`config.mk`:
```
export PLATFORM = ihp-sg13g2
export DESIGN_NAME = mod_div_iter
export DESIGN_NICKNAME = d
export VERILOG_FILES = /design/src/rtl/mod_div_iter.sv
export SDC_FILE = /design/constraint.sdc
export NUM_CORES = 1
export LEC_CHECK = 0
export ABC_CLOCK_PERIOD_IN_PS = 3200
export BUFFER_PORTS_ARGS = -buffer_cell sg13g2_buf_2
export CORE_UTILIZATION = 25
export DETAILED_ROUTE_END_ITERATION = 7
export PLACE_DENSITY = 0.37
export SETUP_SLACK_MARGIN = 0.05
export SLEW_MARGIN = 20
export SYNTH_ARGS = -nofsm -noshare
export SYNTH_HDL_FRONTEND = slang
export SYNTH_SLANG_ARGS = --single-unit
```
`constraint.sdc`:
```
create_clock -name clk -period 3.2 [get_ports clk]
set_input_delay 0.64 -clock clk [delete_from_list [all_inputs] [get_ports clk]]
set_output_delay 0.64 -clock clk [all_outputs]
set_load 0.01 [all_outputs]
```
`src/rtl/mod_div_iter.sv`:
```
// mod_div_iter: iterative modular divider r = a * b^-1 mod P by binary extended Euclid.
// Optional MODDIV_ERR_EN adds the err port, input range checks and an abort flag.
module mod_div_iter #(
    parameter int DATAWIDTH = 8,
    parameter logic [DATAWIDTH-1:0] P = DATAWIDTH'(251)
) (
    input  logic                 clk,
    input  logic                 rst_n,
    input  logic                 in_valid,
    output logic                 in_ready,
    input  logic [DATAWIDTH-1:0] a,
    input  logic [DATAWIDTH-1:0] b,
    output logic                 out_valid,
    input  logic                 out_ready,
`ifdef MODDIV_ERR_EN
    output logic                 err,
`endif
    output logic [DATAWIDTH-1:0] r
);
    localparam int CW = $clog2(4 * DATAWIDTH + 1);
    localparam logic [CW-1:0] MAX_STEPS = CW'(4 * DATAWIDTH);
    localparam logic [DATAWIDTH-1:0] ONE = DATAWIDTH'(1);

    typedef enum logic [1:0] {IDLE, ITER, DONE} state_t;

    state_t state, state_n;
    logic [DATAWIDTH-1:0] u, v, x1, x2, u_n, v_n, x1_n, x2_n, r_n;
    logic [CW-1:0] cnt, cnt_n;
    logic bad;
`ifdef MODDIV_ERR_EN
    logic err_n;
`endif

    // Halve modulo P: an odd residue gets P added first so the sum is even.
    function automatic logic [DATAWIDTH-1:0] half(input logic [DATAWIDTH-1:0] x);
        logic [DATAWIDTH:0] s;
        s = {1'b0, x} + {1'b0, P};
        return x[0] ? s[DATAWIDTH:1] : x >> 1;
    endfunction

    // Subtract modulo P, wrapping a borrow back into [0,P).
    function automatic logic [DATAWIDTH-1:0] msub(input logic [DATAWIDTH-1:0] x, input logic [DATAWIDTH-1:0] y);
        logic [DATAWIDTH:0] s;
        s = {1'b0, x} + {1'b0, P} - {1'b0, y};
        return x >= y ? x - y : s[DATAWIDTH-1:0];
    endfunction

`ifdef MODDIV_ERR_EN
    assign bad = (b == '0) || (a >= P) || (b >= P);
`else
    assign bad = (b == '0);
`endif

    assign in_ready  = (state == IDLE);
    assign out_valid = (state == DONE);

    // State register and datapath registers, cleared by synchronous reset.
    always_ff @(posedge clk) begin
        if (!rst_n) begin
            state <= IDLE;
            u     <= '0;
            v     <= '0;
            x1    <= '0;
            x2    <= '0;
            cnt   <= '0;
            r     <= '0;
`ifdef MODDIV_ERR_EN
            err   <= 1'b0;
`endif
        end else begin
            state <= state_n;
            u     <= u_n;
            v     <= v_n;
            x1    <= x1_n;
            x2    <= x2_n;
            cnt   <= cnt_n;
            r     <= r_n;
`ifdef MODDIV_ERR_EN
            err   <= err_n;
`endif
        end
    end

    // Next-state logic: accept, one Euclid step per ITER cycle, hold result until taken.
    always_comb begin
        state_n = state;
        u_n     = u;
        v_n     = v;
        x1_n    = x1;
        x2_n    = x2;
        cnt_n   = cnt;
        r_n     = r;
`ifdef MODDIV_ERR_EN
        err_n   = err;
`endif
        case (state)
            IDLE: if (in_valid) begin
                u_n     = b;
                v_n     = P;
                x1_n    = a;
                x2_n    = '0;
                cnt_n   = '0;
                r_n     = '0;
`ifdef MODDIV_ERR_EN
                err_n   = bad;
`endif
                state_n = bad ? DONE : ITER;
            end
            ITER: begin
                cnt_n = cnt + CW'(1);
                if (u == ONE) begin
                    r_n     = x1;
                    state_n = DONE;
                end else if (v == ONE) begin
                    r_n     = x2;
                    state_n = DONE;
                end else if (cnt == MAX_STEPS) begin
                    r_n     = '0;
`ifdef MODDIV_ERR_EN
                    err_n   = 1'b1;
`endif
                    state_n = DONE;
                end else if (!u[0]) begin
                    u_n  = u >> 1;
                    x1_n = half(x1);
                end else if (!v[0]) begin
                    v_n  = v >> 1;
                    x2_n = half(x2);
                end else if (u >= v) begin
                    u_n  = u - v;
                    x1_n = msub(x1, x2);
                end else begin
                    v_n  = v - u;
                    x2_n = msub(x2, x1);
                end
            end
            DONE: if (out_ready) state_n = IDLE;
            default: state_n = IDLE;
        endcase
    end
endmodule

```
[Word-level counts from Yosys, hierarchy flattened]
Index checks and enable logic that the tools add are counted.
Word-level totals
  register bits: 48
  word-level logic and storage cells: 95
Cells by class
  reductions and logical operators: 10
  add/sub/neg operators: 9
  mux-type cells: 49
  equality and inequality tests: 15
  order comparisons: 3
Operators with widths (number)
  $mux 8: 35
  $pmux 8 s2: 5
  $sub 8x8->8: 6
  $ge 8x8->1: 3
  $add 8x8->9 const B: 2
  $eq 8x1->1 const B: 2
  $reduce_and 7->1: 2
  $mux 2: 6
  $pmux 6 s2: 1
  $ne 2x2->1 const B: 5
  $ne 3x3->1 const B: 3
  $logic_not 8->1: 1
  $add 6x1->6 const B: 1
  $eq 6x6->1 const B: 1
  $mux 6: 1
  $pmux 2 s3: 1
  $reduce_and 3->1: 2
  $reduce_and 6->1: 1
  $reduce_and 5->1: 1
  $ne 4x4->1 const B: 1
  $eq 2x1->1 const B: 1
  $eq 2x2->1 const B: 1
  $logic_not 2->1: 1
  $ne 2x1->1 const B: 1
  2 further kinds: 2

[Longest topological paths before layout]
Gate-level depths: netlist (run 1).
  depth in word-level cells: 10
  depth in mapped cells: 14
  mapped depth without buffers: 10

[Least setup slack after synthesis (run 1)]
No wires, ideal clock.
  path kind: reg2reg
  from: register x2[1]
  to: register x1[6]
  stages on the path, launching flop included: 14
  required time: 3.075 ns
  path slack: 1.382 ns
  data arrival time: 1.693 ns
  clock period less this slack: 1.818 ns
  cells stage by stage: dfrbpq_1 buf_16 nand2b_2 a221oi_1 o21ai_1 a221oi_1 buf_4 a21oi_2 or3_1 buf_8 mux2_1 xnor2_1 a221oi_1 a21oi_1
Between the ends
  word-level cells in the longest chain between the ends: 9
  elaborated cells on any way between the ends: 11
RTL lines
  start, declared: RTL line 27  | logic [DATAWIDTH-1:0] u, v, x1, x2, u_n, v_n, x1_n, x2_n, r_n;
  start signal, assigned: RTL line 75  | x2 <= x2_n;
  $sub 8x8->8, or another cell as far along: RTL line 44  | s = {1'b0, x} + {1'b0, P} - {1'b0, y};
  $mux 8 (*): RTL line 45  | return x >= y ? x - y : s[DATAWIDTH-1:0];
  $mux 8 (*): RTL line 129  | end else if (u >= v) begin
  $mux 8 (*): RTL line 126  | end else if (!v[0]) begin
  $mux 8 (*): RTL line 123  | end else if (!u[0]) begin
  $mux 8 (*): RTL line 117  | end else if (cnt == MAX_STEPS) begin
  $mux 8 (*): RTL line 114  | end else if (v == ONE) begin
  $mux 8 (*): RTL line 111  | if (u == ONE) begin
  $pmux 8 s2 (*): RTL line 96  | case (state)
  end signal, assigned: RTL line 74  | x1 <= x1_n;
  end, declared: RTL line 27
Mark *: on every way between the ends. The rest lies on a longest branch, timed or not. The select of a mux whose other input is x is not followed.
A chain may end at the register's enable or synchronous reset.

[Final worst setup path (run 1)]
  from: register x1[1]
  to: register x2[4]
Between the ends
  word-level cells in the longest chain between the ends: 9
  elaborated cells on any way between the ends: 11
RTL lines (RTL line)
  $sub 8x8->8, or another cell as far along: 44
  $mux 8 (*): 45
  $mux 8 (*): 129
  $mux 8 (*): 126
  $mux 8 (*): 123
  $mux 8 (*): 117
  $mux 8 (*): 114
  $mux 8 (*): 111
  $pmux 8 s2 (*): 96
Marked as above.

==> metrics.txt, run 1 <==
# TYPE chip_impl_metric gauge
chip_impl_info{name="status",value="complete, no violations"} 1
chip_impl_metric{name="cp.arrival",unit="ns"} 2.56
chip_impl_info{name="critPathKind",value="reg -> reg"} 1
chip_impl_metric{name="hold_path_depth",unit=""} 2
chip_impl_metric{name="power.density",unit="nW/µm²"} 428
chip_impl_metric{name="p_leak",unit="µW"} 1.59
chip_impl_metric{name="final_hold_vio_count",unit=""} 0
chip_impl_info{name="cts_tree",value="built"} 1
chip_impl_metric{name="endpoint_required_time_on_the_critical_path",unit="ns"} 3.27
chip_impl_metric{name="initialDrtViolationCount",unit=""} 344
chip_impl_metric{name="ff2ff_path_depth",unit=""} 11
chip_impl_metric{name="vias_per_instance",unit=""} 6.76
chip_impl_metric{name="port-buffer-count",unit=""} 29
chip_impl_metric{name="clk_pin_slew_worst_paths",unit="ns"} 0.03
chip_impl_metric{name="clock_tree.buffer_depth",unit=""} 2
chip_impl_info{name="cp_slowest_cell",value="sg13g2_nand2_1"} 1
chip_impl_metric{name="dr_wl_metal4",unit="µm"} 922
chip_impl_metric{name="insertion_delay",unit="ns"} 0.18
chip_impl_metric{name="finalNetCount",unit=""} 811
chip_impl_metric{name="initial_antenna_violation_count",unit=""} 0
chip_impl_metric{name="num_antenna_cells",unit=""} 0
chip_impl_metric{name="synth.area.mux_share",unit=""} 0.0450
chip_impl_metric{name="avgRoutedWirePerCell",unit="µm"} 31.8
chip_impl_metric{name="post-route-min-period",unit="ns"} 2.49
chip_impl_metric{name="globalRoute.totalOverflow",unit=""} 0
chip_impl_metric{name="synth.lib_cells_used.distinct",unit=""} 35
chip_impl_metric{name="ioPinCount",unit=""} 30
chip_impl_metric{name="std_cell_rows",unit=""} 49
chip_impl_metric{name="cts.hold.buffers_added",unit=""} 0
chip_impl_metric{name="postCtsSetupRepairBufs",unit=""} 0
chip_impl_metric{name="power.ir.vdd_worst",unit="µV"} 3810
chip_impl_metric{name="setup_total_negative_slack",unit="ns"} 0
chip_impl_metric{name="critical_path.max_stage_delay",unit="ns"} 0.32
chip_impl_info{name="critical-path-top-cell-by-count",value="sg13g2_mux2_1"} 1
chip_impl_metric{name="num-fill-cells",unit=""} 2523
chip_impl_metric{name="final.setup.worst_slack",unit="ns"} 0.712
chip_impl_metric{name="metal2Wirelength",unit="µm"} 13300
chip_impl_metric{name="fanout_violations",unit=""} 0
chip_impl_info{name="worstSetupStartpointType",value="register"} 1
chip_impl_info{name="layout.cells.most_common",value="sg13g2_nor2_1"} 1
chip_impl_metric{name="cts-htree-levels",unit=""} 3
chip_impl_metric{name="worst_slew_margin",unit=""} 0.827
chip_impl_metric{name="area_share_of_xor_xnor_cells_in_the_synthesized_design",unit=""} 0.0572
chip_impl_info{name="worstPathCellList",value="buf_1 -> xnor2_1 -> nand4_1 -> nor4_1 -> nor3_1 -> o21ai_1 -> nand2_1 -> mux2_1 -> xor2_1 -> mux2_1 -> or2_1"} 1
chip_impl_metric{name="setup_viols_final",unit=""} 0
chip_impl_metric{name="dr.pass1.iters",unit=""} 5
chip_impl_info{name="rsz0062_at_grt",value="false"} 1
chip_impl_metric{name="synth_seq_cells",unit=""} 48
chip_impl_metric{name="area.growth.synth_to_final",unit="%"} 6.76
chip_impl_metric{name="gr-usage-all-layers",unit=""} 0.0659
chip_impl_metric{name="synth_compound_area_frac",unit=""} 0.230
chip_impl_metric{name="sum_of_internal_switching_and_leakage_power",unit="µW"} 4060
chip_impl_metric{name="drt_drc_violations_left",unit=""} 0
chip_impl_metric{name="grt_start_max_net_pins",unit=""} 9
chip_impl_metric{name="yosysSeqAreaShare",unit=""} 0.265
chip_impl_metric{name="initial_utilization",unit=""} 0.255
chip_impl_metric{name="sequential_cell_area",unit="µm²"} 2350
chip_impl_info{name="final_cell_mix",value="sg13g2_nor2_1 (71), sg13g2_a21oi_1 (70), sg13g2_o21ai_1 (66)"} 1
chip_impl_metric{name="fmax",unit="MHz"} 402
chip_impl_metric{name="num_tap_cells",unit=""} 0
chip_impl_metric{name="critical_path.max_fanout",unit=""} 8
chip_impl_metric{name="dpl.hpwl",unit="µm"} 20100
chip_impl_metric{name="wire_length_of_the_first_global_routing_pass",unit="µm"} 37600
chip_impl_info{name="timing.hold.worst.class",value="reg -> reg"} 1
chip_impl_metric{name="tightestPinTransition",unit="ns"} 0.435
chip_impl_info{name="cp_capture_type",value="register"} 1
chip_impl_metric{name="drv.max_cap_violation_count",unit=""} 0
chip_impl_metric{name="cts_made_buffers",unit=""} 9
chip_impl_metric{name="ys.warnings.count",unit=""} 1
chip_impl_metric{name="post_cts_resize_count",unit=""} 0
chip_impl_metric{name="multi_input_comb_area",unit="µm²"} 5660
chip_impl_metric{name="fin_util",unit=""} 0.272
chip_impl_metric{name="vias",unit=""} 5336
chip_impl_metric{name="skew",unit="ns"} 0.00406
chip_impl_metric{name="cts_sinks",unit=""} 48
chip_impl_metric{name="syn-cell-area",unit="µm²"} 8880
chip_impl_metric{name="synth_simple_gate_area_frac",unit=""} 0.305
chip_impl_metric{name="synthCells",unit=""} 710
chip_impl_metric{name="floorplan.die_area",unit="µm²"} 49900
chip_impl_metric{name="synthesis.area_per_instance",unit="µm²"} 12.5
chip_impl_info{name="cts_root_buf",value="sg13g2_buf_8"} 1
chip_impl_info{name="synth_comb_area_leader",value="simple AND/OR/NAND/NOR gates"} 1
chip_impl_metric{name="detail-route-antenna-nets",unit=""} 0
chip_impl_metric{name="gp_routability_congestion",unit=""} 0.477
chip_impl_metric{name="placeableCoreArea",unit="µm²"} 34900
chip_impl_metric{name="layout_cell_share_with_drive_strength_beyond_1",unit=""} 0.0583
chip_impl_metric{name="routed-wl-metal3",unit="µm"} 10800
chip_impl_metric{name="number_of_global_route_vias_before_repair",unit=""} 5340
chip_impl_metric{name="final.period_utilization",unit=""} 0.778
chip_impl_metric{name="post-place-ws",unit="ns"} 0.735
chip_impl_metric{name="chipWidth",unit="µm"} 223
chip_impl_metric{name="totalWireLength",unit="µm"} 25100
chip_impl_metric{name="timing.final.max_slew_violations",unit=""} 0
chip_impl_metric{name="floorplan.die.height",unit="µm"} 223
==> final timing paths <==
check,startpoint,slack [ns],to
worst max-delay path,x1[1]$_SDFFE_PN0P_,0.71,x2[4]$_SDFFE_PN0P_
worst min-delay path,r[0]$_SDFFE_PN0P_,0.30,r[0]$_SDFFE_PN0P_
worst max register to register,x1[1]$_SDFFE_PN0P_,0.71,x2[4]$_SDFFE_PN0P_
worst min register to register,r[0]$_SDFFE_PN0P_,0.30,r[0]$_SDFFE_PN0P_
==> registers in the layout (all words and copies together) (netlist names) <==
| signal | count |
|---|---|
| r | 8 |
| x1 | 8 |
| state | 2 |
| cnt | 6 |
| x2 | 8 |
| v | 8 |
| u | 8 |
==> synthesized netlist by cell type (all sizes together) <==
library cell	number	share of area
a21o	7	0.010
a21oi	72	0.075
a221oi	32	0.052
a22oi	21	0.026
and2	11	0.011
and3	11	0.016
and4	4	0.0065
buf	67	0.074
dfrbpq	48	0.26
inv	36	0.022
mux2	22	0.045
nand2	56	0.046
nand2b	34	0.036
nand3	29	0.030
nand3b	3	0.0043
nand4	17	0.021
nor2	71	0.058
nor2b	17	0.017
nor3	18	0.020
nor4	14	0.018
o21ai	66	0.067
or2	11	0.011
or3	6	0.0086
or4	1	0.0016
tiehi	1	0.00082
xnor2	28	0.046
xor2	7	0.011
==> power breakdown <==
part           internal [µW]  switching [µW]  total (µW)
Combinational            948            1550        2500
Clock                    207             172         380
Sequential              1030             149        1180
==> through the flow <==
step | hold slack [ns] | instances | cell area, µm²
floorplan | 0.294 | 757 | 9220
global placement | 0.295 | 780 | 9270
detailed placement | 0.295 | 780 | 9270
CTS | 0.305 | 789 | 9480
global route | 0.325 | 789 | 9480
finish | 0.303 | 789 | 9480
==> cells by family after synthesis <==
family	count (synthesis)
buffers and inverters	103
xor gates and xnor gates	35
other	1
DFF	48
AOI/OAI and AO/OA	198
muxes	22
and+or+nand+nor	303
==> layout make-up <==
class / instances / share of cell area
clock buffer: 9 / 0.0224
timing repair buffer: 90 / 0.0747
sequential: 48 / 0.248
multi-input combinational: 558 / 0.597
tie: 48 / 0.0368
inverter: 36 / 0.0207
==> worst max-delay path, delay by kind of cell (launching register included) <==
family,cells,cell delay (ns)
AOI/OAI and AO/OA,1,0.14
xor gates and xnor gates,2,0.41
buffers and inverters,1,0.23
DFF,1,0.20
muxes,2,0.41
and+or+nand+nor,5,0.98
==> layer usage <==
metal   track usage  part of all wire
Metal4            0             0.037
Metal2        0.168              0.53
Metal3        0.103              0.43
Metal5            0                 0
Power figures use the tool's default switching activity.
==> run 2: changes to the inputs <==
--- a/config.mk
+++ b/config.mk
@@ -5,11 +5,11 @@
 export SDC_FILE = /design/constraint.sdc
 export NUM_CORES = 1
 export LEC_CHECK = 0
-export ABC_CLOCK_PERIOD_IN_PS = 3200
+export ABC_CLOCK_PERIOD_IN_PS = 2100
 export BUFFER_PORTS_ARGS = -buffer_cell sg13g2_buf_2
 export CORE_UTILIZATION = 25
 export DETAILED_ROUTE_END_ITERATION = 7
-export PLACE_DENSITY = 0.37
+export PLACE_DENSITY = 0.38
 export SETUP_SLACK_MARGIN = 0.05
 export SLEW_MARGIN = 20
 export SYNTH_ARGS = -nofsm -noshare
==> constraint.sdc (replaced) <==
create_clock -name clk -period 2.1 [get_ports clk]
set_input_delay 0.42 -clock clk [delete_from_list [all_inputs] [get_ports clk]]
set_output_delay 0.42 -clock clk [all_outputs]
set_load 0.01 [all_outputs]
==> run 2 against run 1 <==
Net effect: fmax up 26%; worst setup slack worse by 0.58 ns; utilization up 1.6 points; final cell count up 7.7%; largest cell class unchanged; sequential share of layout area down 1.3 points; critical path type unchanged; clock skew up 0.0053 ns; cell area up 5.8%; first-iteration DRC count down 11%; sequential power up 50%; clock power up 55%; via count up 2.8%; critical endpoint is now x2[2]$_SDFFE_PN0P_; flip-flop and latch count unchanged.
==> metrics.txt, run 2 (synthesis results as in run 1) <==
# TYPE chip_impl_metric gauge
chip_impl_metric{name="multi_input_comb_area",unit="µm²"} 5700
chip_impl_metric{name="clk_pin_slew_worst_paths",unit="ns"} 0.04
chip_impl_metric{name="totalWireLength",unit="µm"} 25300
chip_impl_metric{name="fmax",unit="MHz"} 508
chip_impl_metric{name="drv.max_cap_violation_count",unit=""} 0
chip_impl_metric{name="initial_antenna_violation_count",unit=""} 0
chip_impl_metric{name="finalNetCount",unit=""} 872
chip_impl_info{name="rsz0062_at_grt",value="true"} 1
chip_impl_metric{name="cts.hold.buffers_added",unit=""} 0
chip_impl_metric{name="dr.pass1.iters",unit=""} 4
chip_impl_metric{name="final.period_utilization",unit=""} 0.938
chip_impl_metric{name="post-route-min-period",unit="ns"} 1.97
chip_impl_metric{name="power.density",unit="nW/µm²"} 644
chip_impl_metric{name="crit_cells",unit=""} 12
chip_impl_info{name="worst_hold_path.endpoint",value="r[1]$_SDFFE_PN0P_"} 1
chip_impl_metric{name="fanout_violations",unit=""} 0
chip_impl_info{name="cts_root_buf",value="sg13g2_buf_8"} 1
chip_impl_metric{name="initialDrtViolationCount",unit=""} 306
chip_impl_info{name="cp_slowest_cell",value="sg13g2_or3_2"} 1
chip_impl_metric{name="chipWidth",unit="µm"} 223
chip_impl_metric{name="wire_length_of_the_first_global_routing_pass",unit="µm"} 38200
chip_impl_info{name="final_cell_mix",value="sg13g2_buf_1 (102), sg13g2_nor2_1 (71), sg13g2_a21oi_1 (69)"} 1
chip_impl_metric{name="tightestPinTransition",unit="ns"} 0.556
chip_impl_metric{name="globalRoute.totalOverflow",unit=""} 0
chip_impl_info{name="cp_capture_type",value="register"} 1
chip_impl_metric{name="std_cell_rows",unit=""} 49
chip_impl_metric{name="ioPinCount",unit=""} 30
chip_impl_metric{name="cp.arrival",unit="ns"} 2.02
chip_impl_metric{name="port-buffer-count",unit=""} 29
chip_impl_metric{name="grt_start_max_net_pins",unit=""} 9
chip_impl_metric{name="p_leak",unit="µW"} 1.56
chip_impl_metric{name="worst_slew_margin",unit=""} 0.778
chip_impl_metric{name="skew",unit="ns"} 0.00940
chip_impl_info{name="crit-reg2reg-capture",value="x2[2]$_SDFFE_PN0P_"} 1
chip_impl_metric{name="power_switching_share",unit=""} 0.447
chip_impl_metric{name="area.growth.synth_to_final",unit="%"} 13.0
chip_impl_metric{name="timing.final.max_slew_violations",unit=""} 0
chip_impl_metric{name="vias",unit=""} 5483
chip_impl_metric{name="final_hold_vio_count",unit=""} 0
chip_impl_metric{name="critical_path.max_stage_delay",unit="ns"} 0.22
chip_impl_metric{name="cts_sinks",unit=""} 48
chip_impl_info{name="worstPathCellList",value="nand2b_2 -> a221oi_1 -> o21ai_1 -> a221oi_1 -> buf_2 -> a21oi_2 -> or3_2 -> buf_4 -> mux2_1 -> and3_1 -> or3_1 -> o21ai_1"} 1
chip_impl_metric{name="endpoint_required_time_on_the_critical_path",unit="ns"} 2.15
chip_impl_metric{name="power.ir.vdd_worst",unit="µV"} 8820
chip_impl_metric{name="layout_cell_share_with_drive_strength_beyond_1",unit=""} 0.0882
chip_impl_metric{name="placeableCoreArea",unit="µm²"} 34900
chip_impl_metric{name="gr-usage-all-layers",unit=""} 0.0669
chip_impl_info{name="status",value="complete, no violations"} 1
chip_impl_metric{name="internal_power",unit="µW"} 3570
chip_impl_info{name="hold_path.startpoint",value="r[1]$_SDFFE_PN0P_"} 1
chip_impl_metric{name="floorplan.die_area",unit="µm²"} 49900
chip_impl_metric{name="ff2ff_path_depth",unit=""} 12
chip_impl_metric{name="floorplan.die.height",unit="µm"} 223
chip_impl_metric{name="path_buf_inv",unit=""} 2
chip_impl_info{name="worst_r2r_startpoint",value="x2[1]$_SDFFE_PN0P_"} 1
chip_impl_metric{name="num_tap_cells",unit=""} 0
chip_impl_metric{name="detail-route-antenna-nets",unit=""} 0
chip_impl_metric{name="post-place-ws",unit="ns"} 0.00624
chip_impl_metric{name="num-fill-cells",unit=""} 2502
chip_impl_metric{name="vias_per_instance",unit=""} 6.45
chip_impl_info{name="critPathKind",value="reg -> reg"} 1
chip_impl_metric{name="hold_path_depth",unit=""} 2
chip_impl_metric{name="number_of_global_route_vias_before_repair",unit=""} 5519
chip_impl_metric{name="power.share.sequential",unit=""} 0.274
chip_impl_metric{name="insertion_delay",unit="ns"} 0.19
chip_impl_metric{name="cts_made_buffers",unit=""} 9
chip_impl_info{name="cts_tree",value="built"} 1
chip_impl_metric{name="gp_routability_congestion",unit=""} 0.488
chip_impl_metric{name="avgRoutedWirePerCell",unit="µm"} 29.8
chip_impl_info{name="critical-path-top-delay-family",value="compound AO/OA/AOI/OAI gates"} 1
chip_impl_metric{name="setup_viols_final",unit=""} 0
chip_impl_metric{name="metal2Wirelength",unit="µm"} 13200
chip_impl_metric{name="dr_wl_metal4",unit="µm"} 1170
chip_impl_metric{name="routed-wl-metal3",unit="µm"} 11000
chip_impl_metric{name="sequential_cell_area",unit="µm²"} 2360
chip_impl_info{name="worstSetupStartpointType",value="register"} 1
chip_impl_metric{name="cts-htree-levels",unit=""} 3
chip_impl_metric{name="hold-worst-slack",unit="ns"} 0.303
chip_impl_metric{name="num_antenna_cells",unit=""} 0
chip_impl_metric{name="power.share.clock",unit=""} 0.091
chip_impl_metric{name="critical_path.max_fanout",unit=""} 6
chip_impl_info{name="layout.cells.most_common",value="sg13g2_buf_1"} 1
chip_impl_metric{name="power_switching",unit="µW"} 2890
chip_impl_metric{name="drt_drc_violations_left",unit=""} 0
chip_impl_metric{name="final.setup.worst_slack",unit="ns"} 0.130
chip_impl_metric{name="dpl.hpwl",unit="µm"} 20500
chip_impl_metric{name="clock_tree.buffer_depth",unit=""} 2
chip_impl_info{name="timing.hold.worst.class",value="reg -> reg"} 1
chip_impl_metric{name="worst-r2r-setup-slack",unit="ns"} 0.13
chip_impl_metric{name="initial_utilization",unit=""} 0.255
chip_impl_metric{name="pwr-share-comb",unit=""} 0.634
run 2: cell count changes in the layout (fill, tap and decap cells not counted), moves of 3 or more:
cell / previous run / this run
sg13g2_buf_4: 0 / 3
sg13g2_dfrbpq_2: 0 / 4
sg13g2_buf_2: 30 / 45
sg13g2_buf_1: 60 / 102
sg13g2_dfrbpq_1: 48 / 44
run 2: stage by stage:
step | util | cell area [µm²] | TNS [ns] | power (µW) | std cells
after floorplan | - | 9220 | 0 | 4700 | 757
final | 0.288 | 10000 | 0 | 6460 | 850
after global routing | 0.288 | 10000 | -0.0150 | 6980 | 850
after detailed placement | 0.275 | 9590 | 0 | 5690 | 823
after global placement | 0.275 | 9590 | -0.0430 | 5740 | 823
after CTS | 0.281 | 9810 | 0 | 6310 | 833
run 2: routing by layer:
metal,vias to the layer above,track usage,share of wire
Metal5,-,0,0
Metal4,0,0.00496,0.046
Metal3,132,0.105,0.43
Metal2,2574,0.164,0.52
Metal1,2777,-,-
run 2: worst max path at each step:
stage	from	end	slack (ns)
floorplan	x2[1]$_SDFFE_PN0P_	x1[6]$_SDFFE_PN0P_	0.28
global placement	x2[0]$_SDFFE_PN0P_	x2[5]$_SDFFE_PN0P_	-0.04
detailed placement	x2[0]$_SDFFE_PN0P_	x2[5]$_SDFFE_PN0P_	0.006
CTS	x1[1]$_SDFFE_PN0P_	x1[3]$_SDFFE_PN0P_	0.06
global route	x2[6]$_SDFFE_PN0P_	x2[5]$_SDFFE_PN0P_	-0.02
finish	x2[1]$_SDFFE_PN0P_	x2[2]$_SDFFE_PN0P_	0.13
run 2: area by class of cell:
type | instances | area share
inverter | 36 | 0.0195
clock buffer | 9 | 0.0212
tie | 48 | 0.0347
multi-input combinational | 558 | 0.568
sequential | 48 | 0.235
timing repair buffer | 151 | 0.121
run 2: power groups by stage:
stage	combinational (µW)	clock, µW	sequential [µW]
5_1_grt	4520	653	1800
4_1_cts	3930	617	1760
3_3_place_gp	3960	0	1780
2_1_floorplan	3070	0	1630
3_5_place_dp	3910	0	1780
6_report	4090	590	1770
run 2: what timing repair did:
item	CTS	global route
endpoints found under the setup margin	1	27
resized for setup	0	20
setup buffers	1	17
hold endpoints to repair	0	0
pin swaps	1	17
run 2: worst min-delay path: stages, from the launching register on:
cell and delay, ns:
sg13g2_dfrbpq_1 0.18, sg13g2_nand2b_1 0.04, sg13g2_a21oi_1 0.05
==> run 3: changes to the inputs <==
--- a/config.mk
+++ b/config.mk
@@ -5,6 +5,7 @@
 export SDC_FILE = /design/constraint.sdc
 export NUM_CORES = 1
 export LEC_CHECK = 0
+export ABC_AREA = 1
 export ABC_CLOCK_PERIOD_IN_PS = 2100
 export BUFFER_PORTS_ARGS = -buffer_cell sg13g2_buf_2
 export CORE_UTILIZATION = 25
==> run 3 against run 2 <==
Net effect: largest power group unchanged; cell area down 14%; utilization up 0.45 points; fmax up 4.1%; highest routed layer is now Metal5; clock power down 4.6%; combinational power down 16%.
==> metrics.txt, run 3 <==
# TYPE chip_impl_metric gauge
chip_impl_info{name="synthDominantAreaCellType",value="sg13g2_dfrbpq_1"} 1
chip_impl_metric{name="fmax",unit="MHz"} 529
chip_impl_metric{name="cp.arrival",unit="ns"} 1.95
chip_impl_metric{name="post-route-min-period",unit="ns"} 1.89
chip_impl_metric{name="num_tap_cells",unit=""} 0
chip_impl_metric{name="final.period_utilization",unit=""} 0.901
chip_impl_metric{name="initial_antenna_violation_count",unit=""} 0
chip_impl_info{name="ys_dominant_reg_cell",value="sg13g2_dfrbpq_1"} 1
chip_impl_metric{name="floorplan.die.height",unit="µm"} 210
chip_impl_metric{name="synth_seq_cells",unit=""} 48
chip_impl_metric{name="insertion_delay",unit="ns"} 0.18
chip_impl_metric{name="postLayoutCellArea",unit="µm²"} 8660
chip_impl_metric{name="crit_cells",unit=""} 19
chip_impl_metric{name="worst-r2r-setup-slack",unit="ns"} 0.21
chip_impl_metric{name="place_area",unit="µm²"} 8320
chip_impl_metric{name="cts.hold.buffers_added",unit=""} 0
chip_impl_info{name="cts_root_buf",value="sg13g2_buf_8"} 1
chip_impl_metric{name="placeableCoreArea",unit="µm²"} 29600
chip_impl_info{name="status",value="complete, no violations"} 1
chip_impl_metric{name="clock_tree.buffer_depth",unit=""} 2
chip_impl_metric{name="power.density",unit="nW/µm²"} 676
chip_impl_info{name="critPathKind",value="reg -> reg"} 1
chip_impl_info{name="cp_slowest_cell",value="sg13g2_dfrbpq_1"} 1
chip_impl_metric{name="totalWireLength",unit="µm"} 20500
chip_impl_metric{name="yosysSeqAreaShare",unit=""} 0.307
chip_impl_info{name="final_cell_mix",value="sg13g2_nand2_1 (107), sg13g2_a21oi_1 (76), sg13g2_nor2_1 (71)"} 1
chip_impl_metric{name="yosysTopAreaCellShare",unit=""} 0.307
chip_impl_metric{name="sequential_cell_area",unit="µm²"} 2350
chip_impl_metric{name="ioPinCount",unit=""} 30
chip_impl_metric{name="p_leak",unit="µW"} 1.32
chip_impl_info{name="layout.cells.most_common",value="sg13g2_nand2_1"} 1
chip_impl_metric{name="worst_slew_margin",unit=""} 0.870
chip_impl_metric{name="syn-cell-area",unit="µm²"} 7650
chip_impl_metric{name="setup_total_negative_slack",unit="ns"} 0
chip_impl_metric{name="power.ir.vdd_worst",unit="µV"} 9040
chip_impl_metric{name="multi_input_comb_area",unit="µm²"} 4530
chip_impl_metric{name="gp_routability_congestion",unit=""} 0.464
chip_impl_metric{name="hold_path_depth",unit=""} 2
chip_impl_info{name="worstPathCellList",value="buf_1 -> inv_2 -> nand2_1 -> nand2_1 -> nand2_2 -> xnor2_1 -> nor2_1 -> o21ai_1 -> nand2_1 -> nand2_1 -> nand2_1 -> nand2_1 -> nand2_1 -> nand2_1 -> nand2_1 -> nand2_1 -> nand2_1 -> nand2_1 -> a21oi_1"} 1
chip_impl_metric{name="hold-worst-slack",unit="ns"} 0.293
chip_impl_metric{name="synthesis.area_per_instance",unit="µm²"} 11.9
chip_impl_info{name="yosys.cell_count.top_type",value="sg13g2_nand2_1"} 1
chip_impl_metric{name="critical_path.max_fanout",unit=""} 7
chip_impl_info{name="critical-path-top-delay-family",value="simple AND/OR/NAND/NOR gates"} 1
chip_impl_info{name="synthTopCellsByCount",value="sg13g2_nand2_1 (107), sg13g2_a21oi_1 (77), sg13g2_nor2_1 (73), sg13g2_o21ai_1 (63), sg13g2_inv_1 (57)"} 1
chip_impl_metric{name="drt_drc_violations_left",unit=""} 0
chip_impl_metric{name="number_of_global_route_vias_before_repair",unit=""} 4626
chip_impl_info{name="netlist_top_cells_area",value="sg13g2_dfrbpq_1 (31%), sg13g2_nand2_1 (10%), sg13g2_a21oi_1 (9.1%)"} 1
chip_impl_metric{name="timing.final.max_slew_violations",unit=""} 0
chip_impl_info{name="highest-signal-layer",value="Metal5"} 1
chip_impl_metric{name="detail-route-antenna-nets",unit=""} 0
chip_impl_metric{name="dr.pass1.iters",unit=""} 4
chip_impl_metric{name="layout_cell_share_with_drive_strength_beyond_1",unit=""} 0.112
chip_impl_metric{name="fin_util",unit=""} 0.292
chip_impl_metric{name="num_antenna_cells",unit=""} 0
chip_impl_metric{name="area.growth.synth_to_final",unit="%"} 13.2
chip_impl_metric{name="drv.max_cap_violation_count",unit=""} 0
chip_impl_info{name="timing.hold.worst.class",value="reg -> reg"} 1
chip_impl_metric{name="metal2Wirelength",unit="µm"} 10700
chip_impl_metric{name="cts_sinks",unit=""} 48
chip_impl_metric{name="avgRoutedWirePerCell",unit="µm"} 27.1
chip_impl_info{name="cp_capture_type",value="register"} 1
chip_impl_metric{name="fanout_violations",unit=""} 0
chip_impl_metric{name="cts-htree-levels",unit=""} 3
chip_impl_metric{name="initialDrtViolationCount",unit=""} 243
chip_impl_metric{name="cts_made_buffers",unit=""} 9
chip_impl_metric{name="post-place-ws",unit="ns"} 0.0909
chip_impl_metric{name="grt_start_max_net_pins",unit=""} 9
chip_impl_metric{name="synthCells",unit=""} 642
chip_impl_metric{name="dpl.hpwl",unit="µm"} 16900
chip_impl_metric{name="skew",unit="ns"} 0.00507
chip_impl_metric{name="chipWidth",unit="µm"} 210
chip_impl_metric{name="path_buf_inv",unit=""} 2
chip_impl_info{name="crit-reg2reg-capture",value="x2[7]$_SDFFE_PN0P_"} 1
chip_impl_metric{name="setup_viols_final",unit=""} 0
chip_impl_metric{name="synth.lib_cells_used.distinct",unit=""} 29
chip_impl_metric{name="gr-usage-all-layers",unit=""} 0.0632
chip_impl_metric{name="std_cell_rows",unit=""} 45
chip_impl_metric{name="wire_length_of_the_first_global_routing_pass",unit="µm"} 31500
chip_impl_info{name="worstSetupStartpointType",value="register"} 1
chip_impl_metric{name="dr_wl_metal4",unit="µm"} 754
chip_impl_metric{name="final_hold_vio_count",unit=""} 0
chip_impl_metric{name="vias_per_instance",unit=""} 5.94
chip_impl_metric{name="routed-wl-metal3",unit="µm"} 9070
chip_impl_metric{name="vias",unit=""} 4502
chip_impl_info{name="cts_tree",value="built"} 1
chip_impl_metric{name="clk_pin_slew_worst_paths",unit="ns"} 0.03
chip_impl_metric{name="tightestPinTransition",unit="ns"} 0.327
chip_impl_metric{name="globalRoute.totalOverflow",unit=""} 0
chip_impl_metric{name="ff2ff_path_depth",unit=""} 19
chip_impl_metric{name="port-buffer-count",unit=""} 29
chip_impl_metric{name="ys.warnings.count",unit=""} 1
chip_impl_info{name="cp-startpoint",value="x2[0]$_SDFFE_PN0P_"} 1
chip_impl_metric{name="num-fill-cells",unit=""} 2122
chip_impl_metric{name="endpoint_required_time_on_the_critical_path",unit="ns"} 2.15
chip_impl_metric{name="final.setup.worst_slack",unit="ns"} 0.209
chip_impl_metric{name="initial_utilization",unit=""} 0.258
chip_impl_metric{name="finalNetCount",unit=""} 780
chip_impl_metric{name="critical_path.max_stage_delay",unit="ns"} 0.19
chip_impl_metric{name="floorplan.die_area",unit="µm²"} 44100
chip_impl_info{name="worst_r2r_startpoint",value="x2[0]$_SDFFE_PN0P_"} 1
chip_impl_info{name="rsz0062_at_grt",value="true"} 1
chip_impl_info{name="setup.worst_path.end",value="x2[7]$_SDFFE_PN0P_"} 1
chip_impl_info{name="critical-path-top-cell-by-count",value="sg13g2_nand2_1"} 1
==> run 3: report_power, final <==
part	total, µW	internal, µW	switching, µW
clock	563	315	247
combinational	3440	1270	2160
sequential	1860	1640	216
==> run 3: cell type report <==
class                   instances  area share
multi-input cells             489       0.523
flip-flops and latches         48       0.272
clock buffers                   9      0.0245
tie cells                      48      0.0402
inverters                      73      0.0520
repair buffers                 91      0.0884
==> run 3: worst min-delay path by stage <==
stage | startpoint | end | slack, ns
2_1_floorplan | cnt[5]$_SDFFE_PN0P_ | cnt[5]$_SDFFE_PN0P_ | 0.27
3_3_place_gp | cnt[5]$_SDFFE_PN0P_ | cnt[5]$_SDFFE_PN0P_ | 0.28
3_5_place_dp | cnt[5]$_SDFFE_PN0P_ | cnt[5]$_SDFFE_PN0P_ | 0.29
4_1_cts | cnt[5]$_SDFFE_PN0P_ | cnt[5]$_SDFFE_PN0P_ | 0.30
5_1_grt | cnt[5]$_SDFFE_PN0P_ | cnt[5]$_SDFFE_PN0P_ | 0.31
6_report | cnt[5]$_SDFFE_PN0P_ | cnt[5]$_SDFFE_PN0P_ | 0.29
==> run 3: per-layer routing <==
layer   vias up  track usage
Metal4        2     0.000699
Metal2     2049        0.155
Metal1     2356            -
Metal5        -            0
Metal3       95        0.102
==> run 3: through the flow <==
step,instances,power [µW]
after global routing,758,6410
after detailed placement,741,5250
after global placement,741,5270
final,758,5860
after CTS,750,5840
after floorplan,689,4330
==> run 3: logic make-up after synthesis <==
logic type | synth area share
other | 0.000949
flip-flops | 0.307
AO/OA/AOI/OAI | 0.219
AND/OR/NAND/NOR | 0.287
XOR/XNOR | 0.0854
buffers and inverters | 0.101
==> run 3: worst register-to-register path, delay by kind of cell, from the launching register on <==
kind,cells,stage delay (ns)
buf+inv,2,0.31
compound gates,2,0.26
xor+xnor,1,0.15
simple gates,14,0.86
flops,1,0.19
==> run 3: repair_timing <==
| item | CTS | global route |
|---|---|---|
| setup buffers | 0 | 8 |
| setup endpoints to repair | 0 | 29 |
| gates resized for setup | 0 | 11 |
